File: src/rtl/lsu_mem_stage32.sv
// lsu_mem_stage32: load/store sequencer between execute and data_memory32.
// Accepts one request at a time, rejects illegal, misaligned or out-of-range accesses
// without touching memory, issues legal accesses for exactly one cycle, and extends
// loaded data locally. It also keeps saturating counts of completed accesses.
module lsu_mem_stage32 #(
  parameter int unsigned MEM_BYTES = 1024,
  parameter int unsigned CNT_W     = 16
) (
  input  logic             clk,
  input  logic             rst,
  input  logic             req_valid,
  output logic             req_ready,
  input  logic             req_we,
  input  logic [31:0]      req_addr,
  input  logic [31:0]      req_wdata,
  input  logic [2:0]       req_mode,
  output logic             mem_we,
  output logic [31:0]      mem_addr,
  output logic [31:0]      mem_wdata,
  output logic [2:0]       mem_mode,
  input  logic [31:0]      mem_rdata,
  output logic             rsp_valid,
  input  logic             rsp_ready,
  output logic [31:0]      rsp_rdata,
  output logic             rsp_error,
  output logic [CNT_W-1:0] load_cnt,
  output logic [CNT_W-1:0] store_cnt,
  output logic [CNT_W-1:0] err_cnt
);

  localparam logic [1:0] IDLE   = 2'd0;
  localparam logic [1:0] ACCESS = 2'd1;
  localparam logic [1:0] RESP   = 2'd2;

  logic [1:0]       state_q, state_d;
  logic             we_q;
  logic [31:0]      addr_q;
  logic [31:0]      wdata_q;
  logic [2:0]       mode_q;
  logic             err_q;
  logic [31:0]      rdata_q;
  logic [CNT_W-1:0] load_cnt_q, load_cnt_d;
  logic [CNT_W-1:0] store_cnt_q, store_cnt_d;
  logic [CNT_W-1:0] err_cnt_q, err_cnt_d;

  logic             accept;
  logic             rsp_done;
  logic             in_access;
  logic             req_err;
  logic [1:0]       size_m1;
  logic [32:0]      last_byte;
  logic [31:0]      load_ext;

  function automatic logic [CNT_W-1:0] sat_inc(input logic [CNT_W-1:0] v);
    return (&v) ? v : v + CNT_W'(1);
  endfunction

  assign accept    = (state_q == IDLE) && req_valid;
  assign rsp_done  = (state_q == RESP) && rsp_ready;
  assign in_access = (state_q == ACCESS);

  // Request legality: encoding, natural alignment and range of the last byte touched
  always_comb begin
    unique case (req_mode[1:0])
      2'b00:   size_m1 = 2'd0;
      2'b01:   size_m1 = 2'd1;
      default: size_m1 = 2'd3;
    endcase
    // 33-bit sum so addresses near 2^32 cannot wrap back into range
    last_byte = {1'b0, req_addr} + {31'd0, size_m1};
    req_err   = 1'b0;
    if (req_mode == 3'b011 || req_mode == 3'b110 || req_mode == 3'b111)
      req_err = 1'b1;
    if (req_mode[1:0] == 2'b01 && req_addr[0])
      req_err = 1'b1;
    if (req_mode[1:0] == 2'b10 && req_addr[1:0] != 2'b00)
      req_err = 1'b1;
    if (last_byte >= 33'(MEM_BYTES))
      req_err = 1'b1;
  end

  // Memory always returns zero-extended data; apply the requested extension here
  always_comb begin
    unique case (mode_q)
      3'b000:  load_ext = {{24{mem_rdata[7]}}, mem_rdata[7:0]};
      3'b001:  load_ext = {{16{mem_rdata[15]}}, mem_rdata[15:0]};
      3'b100:  load_ext = {24'd0, mem_rdata[7:0]};
      3'b101:  load_ext = {16'd0, mem_rdata[15:0]};
      default: load_ext = mem_rdata;
    endcase
  end

  // Sequencer next state
  always_comb begin
    state_d = state_q;
    unique case (state_q)
      IDLE:    if (req_valid) state_d = req_err ? RESP : ACCESS;
      ACCESS:  state_d = RESP;
      RESP:    if (rsp_ready) state_d = IDLE;
      default: state_d = IDLE;
    endcase
  end

  // State register
  always_ff @(posedge clk or posedge rst) begin
    if (rst) state_q <= IDLE;
    else     state_q <= state_d;
  end

  // Capture the request on accept and the extended load data at the end of ACCESS
  always_ff @(posedge clk or posedge rst) begin
    if (rst) begin
      we_q    <= 1'b0;
      addr_q  <= '0;
      wdata_q <= '0;
      mode_q  <= '0;
      err_q   <= 1'b0;
      rdata_q <= '0;
    end else if (accept) begin
      we_q    <= req_we;
      addr_q  <= req_addr;
      wdata_q <= req_wdata;
      mode_q  <= req_mode;
      err_q   <= req_err;
      rdata_q <= '0;
    end else if (in_access && !we_q) begin
      rdata_q <= load_ext;
    end
  end

  // Counter next values: bump the matching counter on the response handshake
  always_comb begin
    load_cnt_d  = load_cnt_q;
    store_cnt_d = store_cnt_q;
    err_cnt_d   = err_cnt_q;
    if (rsp_done) begin
      if (err_q)     err_cnt_d   = sat_inc(err_cnt_q);
      else if (we_q) store_cnt_d = sat_inc(store_cnt_q);
      else           load_cnt_d  = sat_inc(load_cnt_q);
    end
  end

  // Counter registers
  always_ff @(posedge clk or posedge rst) begin
    if (rst) begin
      load_cnt_q  <= '0;
      store_cnt_q <= '0;
      err_cnt_q   <= '0;
    end else begin
      load_cnt_q  <= load_cnt_d;
      store_cnt_q <= store_cnt_d;
      err_cnt_q   <= err_cnt_d;
    end
  end

  // Memory port is driven only during ACCESS; decoded from state so rst drops it at once
  assign mem_we    = in_access && we_q;
  assign mem_addr  = in_access ? addr_q  : '0;
  assign mem_wdata = in_access ? wdata_q : '0;
  assign mem_mode  = in_access ? {1'b1, mode_q[1:0]} : '0;

  assign req_ready = (state_q == IDLE) && !rst;
  assign rsp_valid = (state_q == RESP);
  assign rsp_rdata = rsp_valid ? rdata_q : '0;
  assign rsp_error = rsp_valid && err_q;

  assign load_cnt  = load_cnt_q;
  assign store_cnt = store_cnt_q;
  assign err_cnt   = err_cnt_q;

endmodule
File: config.mk
export PLATFORM = ihp-sg13g2
export DESIGN_NAME = lsu_mem_stage32
export DESIGN_NICKNAME = d
export VERILOG_FILES = /design/src/rtl/lsu_mem_stage32.sv
export SDC_FILE = /design/constraint.sdc
export NUM_CORES = 1
export LEC_CHECK = 0
export ABC_AREA = 1
export BUFFER_PORTS_ARGS = -buffer_cell sg13g2_buf_2
export CAP_MARGIN = 20
export CORE_ASPECT_RATIO = 1.5
export CORE_MARGIN = 25
export CORE_UTILIZATION = 42
export CTS_BUF_LIST = sg13g2_buf_4 sg13g2_buf_8
export CTS_CLUSTER_DIAMETER = 100
export DETAILED_ROUTE_END_ITERATION = 10
export PLACE_DENSITY = 0.68
export SLEW_MARGIN = 0
export SYNTH_ARGS = -nofsm -noshare
export SYNTH_HDL_FRONTEND = slang
export SYNTH_SLANG_ARGS = --single-unit
export TNS_END_PERCENT = 1
File: constraint.sdc
create_clock -name clk -period 2.8 [get_ports clk]
set_input_delay 0.28 -clock clk [delete_from_list [all_inputs] [get_ports clk]]
set_output_delay 0.28 -clock clk [all_outputs]
set_load 0.05 [all_outputs]
==> flow_metrics.tcl, run 1 <==
set metrics [dict create \
    status "finished, violations left" \
    violations "fanout limit" \
    tap_cells 0 \
    hold_slack_ps 157.9 \
    finalCriticalPeriod_ps 2110 \
    power.share.combinational 0.095 \
    fin_tns_setup_ps 0 \
    ios 255 \
    fin_skew_ps 7.248 \
    maxSlewHeadroom 0.8776 \
    net-switching-power_mw 1.097 \
    tightestPinTransition_ps 307.0 \
    setup_viol 0 \
    muxShareOfSynthArea 0.007777 \
    reg2reg_from "load_cnt[1]" \
    clock-sinks 151 \
    crit_chain "nand2_2, nor2b_2, nand2_2, nor2b_2, nand3_1, nor2b_2, nand2_2, nor2b_2, nand2_2, nor3_2, nand3b_1, nand2_2, buf_1, nand2_1, nand2_1" \
    diodes 0 \
    grt_start_max_net_pins 17 \
    yosysWarningCount 1 \
    path_buf_inv 1 \
    dr.first_iter.drc_count 423 \
    vdd_drop_max_mv 7.899 \
    start_util 0.4305 \
    routed_wl_um 33770 \
    synth_cell_types 27 \
    fp.dieArea_mm2 0.05446 \
    cp.depth 15 \
    arrival_ps 2290 \
    fmax_mhz 473.8 \
    cts_resized 0 \
    synthesis.area_mm2 0.01400 \
    clk_latency_ps 300 \
    cap_violations 0 \
    syn_nets 1039 \
    route.detailed.drc 0 \
    critPathRequiredTime_ps 2980 \
    grt_antenna_before_repair 0 \
    grt_pass1_wl_um 50140 \
    core_mm2 0.03252 \
    synth-xor-area-share 0.02800 \
    io_buffers 254 \
    synth_ff_type "dfrbpq_1" \
    p_per_area_mw_per_mm2 327.4 \
    grt-ovfl-total 0 \
    viasPerCell 5.348 \
    die_x_um 199.1 \
    critPathKind "reg2reg" \
    grt_pass1_vias 7044 \
    synth-simple-area-share 0.2587 \
    synth_top_cell_area_share 0.5285 \
    vias 6872 \
    fin_crit_sh 0.7537 \
    critPathLaunchType "register" \
    dp_hpwl_um 27590 \
    max_stage_delay_ps 290 \
    area_delta_synth_final_pct 26.47 \
    synth.avg_cell_area_um2 14.97 \
    post-cts-setup-buffers 0 \
    grt_setup_unrepaired "false" \
    synth_top_area_cell "dfrbpq_1" \
    ctsHoldBuffers 0 \
    swShare 0.1892 \
    endpoint "load_cnt[10]" \
    synth_compound_area_frac 0.09423 \
    syn_inst 935 \
    place_congestion 0.5805 \
    startpoint "load_cnt[1]" \
    synth_area_leaders "dfrbpq_1, nand2_1, nor2_1" \
    first_pass_iters 4 \
    p_leak_nw 1017 \
    clockBufferDepth 3 \
    nets 1382 \
    pwr-share-seq 0.564 \
    seq_area_frac_synth 0.5285 \
    crit_family "simple AND/OR/NAND/NOR gates" \
    r2r-end "load_cnt[10]" \
    root_buffer "buf_8" \
    rrSetupSlack_ps 690 \
    cts_tree "built" \
    htree_levels 5 \
    r2r_cells 15 \
    drv_fanout 1 \
    cp_max_fo 8 \
    routedWlPerCell_um 26.28 \
    ys_ff_latch 151 \
    synth_comb_area_leader "simple AND/OR/NAND/NOR gates" \
    path_clk_slew_ps 30 \
    cpMostUsedCell "nand2_2" \
    maxSlewViolCount 0 \
    numCtsBuffers 49 \
    hold_viol 0 \
    grt_usage 0.08243 \
    power.internal_mw 4.699 \
    end_kind "register" \
    drive_above_1_share 0.2732 \
    holdCritPathClass "in2reg" \
    die_h_um 273.6 \
    ant_nets 0 \
    power_frac_clock 0.341 \
    std_cell_rows 58 \
    slowest_stage "nand3b_1" \
]
## cell usage after synthesis, types with 3 or more instances
cell type / instances
dfrbpq_1: 151
nand2_1: 138
inv_1: 134
nor2_1: 123
o21ai_1: 73
nand3_1: 50
a21oi_1: 46
nor2b_1: 44
buf_1: 39
nand2_2: 32
a21o_1: 18
xnor2_1: 15
xor2_1: 12
nor2b_2: 9
nor3_1: 8
nor4_1: 8
mux2_1: 6
nand4_1: 6
buf_4: 4
nand3b_1: 4
nor3_2: 4
buf_8: 3
## worst reg2reg max path, stage delays in order, from the launching register on
cell      delay (ps)
dfrbpq_1         230
nand2_2           90
nor2b_2           80
nand2_2           70
nor2b_2           80
nand3_1          140
nor2b_2          110
nand2_2           80
nor2b_2           80
nand2_2           80
nor3_2           120
nand3b_1         290
nand2_2          190
buf_1            230
nand2_1           80
nand2_1           40
## flip-flops by register name, summed over array words and instances, names as in the netlist
name       cells
err_q          1
load_cnt      16
rdata_q       32
we_q           1
err_cnt       16
store_cnt     16
mode_q         3
state_q        2
addr_q        32
wdata_q       32
## cells by family (layout without fill, tap and decap cells)
group	after synthesis	after routing
compound gates	138	138
xor+xnor	27	27
buf+inv	182	532
flops	151	151
mux	6	6
simple gates	431	431
## area by class of cell
cell class	instances	area [µm²]
clock inverter	9	48.99
clock buffer	49	1156
fill	1913	14810
multi-input combinational	602	5441
sequential	151	7397
inverter	134	731.2
timing repair buffer	340	2928
## metrics by stage
step | power [mW] | std cells | area (µm²) | setup WS (ps) | util
2_1_floorplan | 3.655 | 935 | 14000 | 999.5 | -
6_report | 5.797 | 1285 | 17700 | 689.6 | 0.5444
4_1_cts | 5.837 | 1285 | 17700 | 680.2 | 0.5444
3_5_place_dp | 3.847 | 1227 | 16500 | 678.0 | 0.5074
5_1_grt | 6.018 | 1285 | 17700 | 444.9 | 0.5444
3_3_place_gp | 3.837 | 1227 | 16500 | 775.4 | 0.5074
## power groups by stage
stage	Clock, mW	Combinational [mW]	Sequential [mW]
2_1_floorplan	0	0.320	3.33
3_3_place_gp	0	0.547	3.29
3_5_place_dp	0	0.555	3.29
4_1_cts	2.01	0.555	3.27
5_1_grt	2.11	0.616	3.29
6_report	1.98	0.550	3.27
## how the worst min path moves through the flow
stage	from	to	depth (start not counted)
floorplan	addr_q[10]	addr_q[10]	2
detailed placement	rdata_q[1]	rdata_q[1]	2
CTS	req_wdata[6]	wdata_q[6]	3
finish	mem_rdata[5]	rdata_q[5]	3
global placement	rdata_q[3]	rdata_q[3]	2
global route	req_wdata[18]	wdata_q[18]	3
## cells in the final DEF (no fill, tap or decap), types with 6 or more instances in the layout
master	netlist	layout
buf_1	39	86
nor4_1	8	8
a21o_1	18	18
nand2_2	32	32
dfrbpq_1	151	151
buf_2	2	254
buf_8	3	49
inv_1	134	142
a21oi_1	46	46
nor3_1	8	8
xnor2_1	15	15
nand3_1	50	50
nor2b_1	44	44
nor2b_2	9	9
nand2_1	138	138
xor2_1	12	12
mux2_1	6	6
nor2_1	123	123
o21ai_1	73	73
nand4_1	6	6
## metal layers
layer / global-route usage / part of all wire / up-vias / routed length (µm)
Metal3: 0.1204 / 0.41 / 107 / 13820
Metal4: 0 / 0.029 / 0 / 968
Metal2: 0.2205 / 0.56 / 3017 / 18980
Metal5: 0 / 0 / - / 0
Metal1: - / - / 3748 / -
No activity file was read; power rests on OpenSTA's default activity.
==> inputs of run 2 (changes only) <==
- PLACE_DENSITY: 0.68 -> 0.65
- clock period: 2.8 -> 2.2 ns (I/O delays scaled with it)
==> flow_metrics.tcl, run 2 (synthesis results as in run 1) <==
set metrics [dict create \
    fin_crit_sh 0.8894 \
    hold_path_end "rdata_q[2]" \
    dp_hpwl_um 27810 \
    area_delta_synth_final_pct 26.69 \
    arrival_ps 1740 \
    ant_nets 0 \
    grt_start_max_net_pins 17 \
    critPathKind "reg2out" \
    clockBufferDepth 3 \
    status "finished, violations left" \
    end_kind "output port" \
    nFillCells 1930 \
    ios 255 \
    p_leak_nw 1007 \
    grt_pass1_wl_um 50520 \
    ctsHoldBuffers 0 \
    grt_setup_unrepaired "false" \
    root_buffer "buf_8" \
    fmax_mhz 511.1 \
    htree_levels 5 \
    pwr-share-seq 0.565 \
    net-switching-power_mw 1.391 \
    power_frac_clock 0.339 \
    path_buf_inv 7 \
    vias 6846 \
    swShare 0.1887 \
    cpMostUsedCell "buf_1" \
    fin_tns_setup_ps 0 \
    first_pass_iters 5 \
    setup_viol 0 \
    grt_pass1_vias 7149 \
    core_mm2 0.03252 \
    route.detailed.drc 0 \
    ff_latch_area_mm2 0.007397 \
    cts_resized 0 \
    place_congestion 0.5687 \
    power.internal_mw 5.980 \
    metal2_length_um 18840 \
    layout_commonest_cell "buf_2" \
    vdd_drop_max_mv 7.435 \
    wl_metal4_um 649 \
    utilization 0.5454 \
    largestRegisters "addr_q: 32 flops, rdata_q: 32 flops, wdata_q: 32 flops" \
    drv_fanout 1 \
    maxSlewViolCount 0 \
    multi_input_area_mm2 0.005441 \
    start_util 0.4305 \
    reg2reg_from "load_cnt[0]" \
    viasPerCell 5.323 \
    p_per_area_mw_per_mm2 415.7 \
    total_power_mw 7.372 \
    post-cts-setup-buffers 0 \
    violations "fanout limit" \
    critPathRequiredTime_ps 1980 \
    critPathLaunchType "register" \
    holdCritPathClass "in2reg" \
    die_x_um 199.1 \
    path_clk_slew_ps 30 \
    final_cell_mix "buf_2, dfrbpq_1, inv_1, nand2_1, nor2_1" \
    tightestPinTransition_ps 382.9 \
    tap_cells 0 \
    grt_antenna_before_repair 0 \
    maxSlewHeadroom 0.8473 \
    crit_family "buffers and inverters" \
    min_from "mem_rdata[2]" \
    grt-ovfl-total 0 \
    io_buffers 254 \
    crit_chain "inv_1, nor2_1, inv_1, buf_2, buf_1, buf_1, buf_1, nor2_1, buf_2" \
    dr_wl_metal3_um 14420 \
    cp_max_fo 8 \
    hold_viol 0 \
    routedWlPerCell_um 26.37 \
    r2r_cells 15 \
    max_stage_delay_ps 180 \
    die_h_um 273.6 \
    dr.first_iter.drc_count 279 \
    rrSetupSlack_ps 300 \
    hold_depth 3 \
    cts_tree "built" \
    fp.dieArea_mm2 0.05446 \
    fin_skew_ps 6.085 \
    clock-sinks 151 \
    std_cell_rows 58 \
    hold_slack_ps 95.08 \
    drive_above_1_share 0.2768 \
    r2r-end "load_cnt[0]" \
    diodes 0 \
    grt_usage 0.08305 \
    numCtsBuffers 49 \
    cap_violations 0 \
    routed_wl_um 33920 \
    slowest_stage "dfrbpq_1" \
    nets 1383 \
    clk_latency_ps 300 \
    power.share.combinational 0.096 \
    finalCriticalPeriod_ps 1957 \
]
==> run 2: cell types whose count changed in the layout (fill, tap and decap cells not counted), sizes merged <==
cell,previous run,this run
buf,389,390
==> run 2: worst max-delay path by stage <==
stage,slack (ps),start,cells after the start,to
3_3_place_gp,430,load_cnt[0],15,load_cnt[3]
3_5_place_dp,340,load_cnt[0],15,load_cnt[3]
4_1_cts,200,state_q[0],9,mem_wdata[7]
2_1_floorplan,430,load_cnt[0],16,load_cnt[0]
5_1_grt,30,state_q[0],9,mem_wdata[7]
6_report,240,state_q[0],9,mem_wdata[7]
==> run 2: area by class of cell <==
class,count,share of cell area
repair buffers,341,0.1669
flip-flops and latches,151,0.4171
clock buffers,49,0.06517
inverters,134,0.04123
multi-input cells,602,0.3068
clock inverters,9,0.002762
==> run 2: power by group through the flow <==
| stage | clock, mW | sequential [mW] | combinational, mW |
|---|---|---|---|
| 2_1_floorplan | 0 | 4.24 | 0.407 |
| 6_report | 2.50 | 4.17 | 0.708 |
| 3_5_place_dp | 0 | 4.19 | 0.712 |
| 4_1_cts | 2.54 | 4.17 | 0.715 |
| 5_1_grt | 2.67 | 4.19 | 0.789 |
| 3_3_place_gp | 0 | 4.19 | 0.701 |
==> run 2: tightest hold or removal path, delay by kind of cell <==
family	cells	cell delay, ps
compound gates	1	50
buf+inv	2	90
==> run 2: per-layer routing <==
metal | share of wire | global-route usage | vias up
Metal5 | 0 | 0 | -
Metal4 | 0.019 | 0.0009028 | 0
Metal3 | 0.43 | 0.1266 | 94
Metal2 | 0.56 | 0.2145 | 3002
Metal1 | - | - | 3750
==> run 2: metrics by stage <==
stage	std cells	instance area, µm²	setup WS (ps)
2_1_floorplan	935	14000	429.3
3_3_place_gp	1228	16530	426.9
3_5_place_dp	1228	16530	344.8
4_1_cts	1286	17730	195.4
5_1_grt	1286	17730	29.12
6_report	1286	17730	243.3
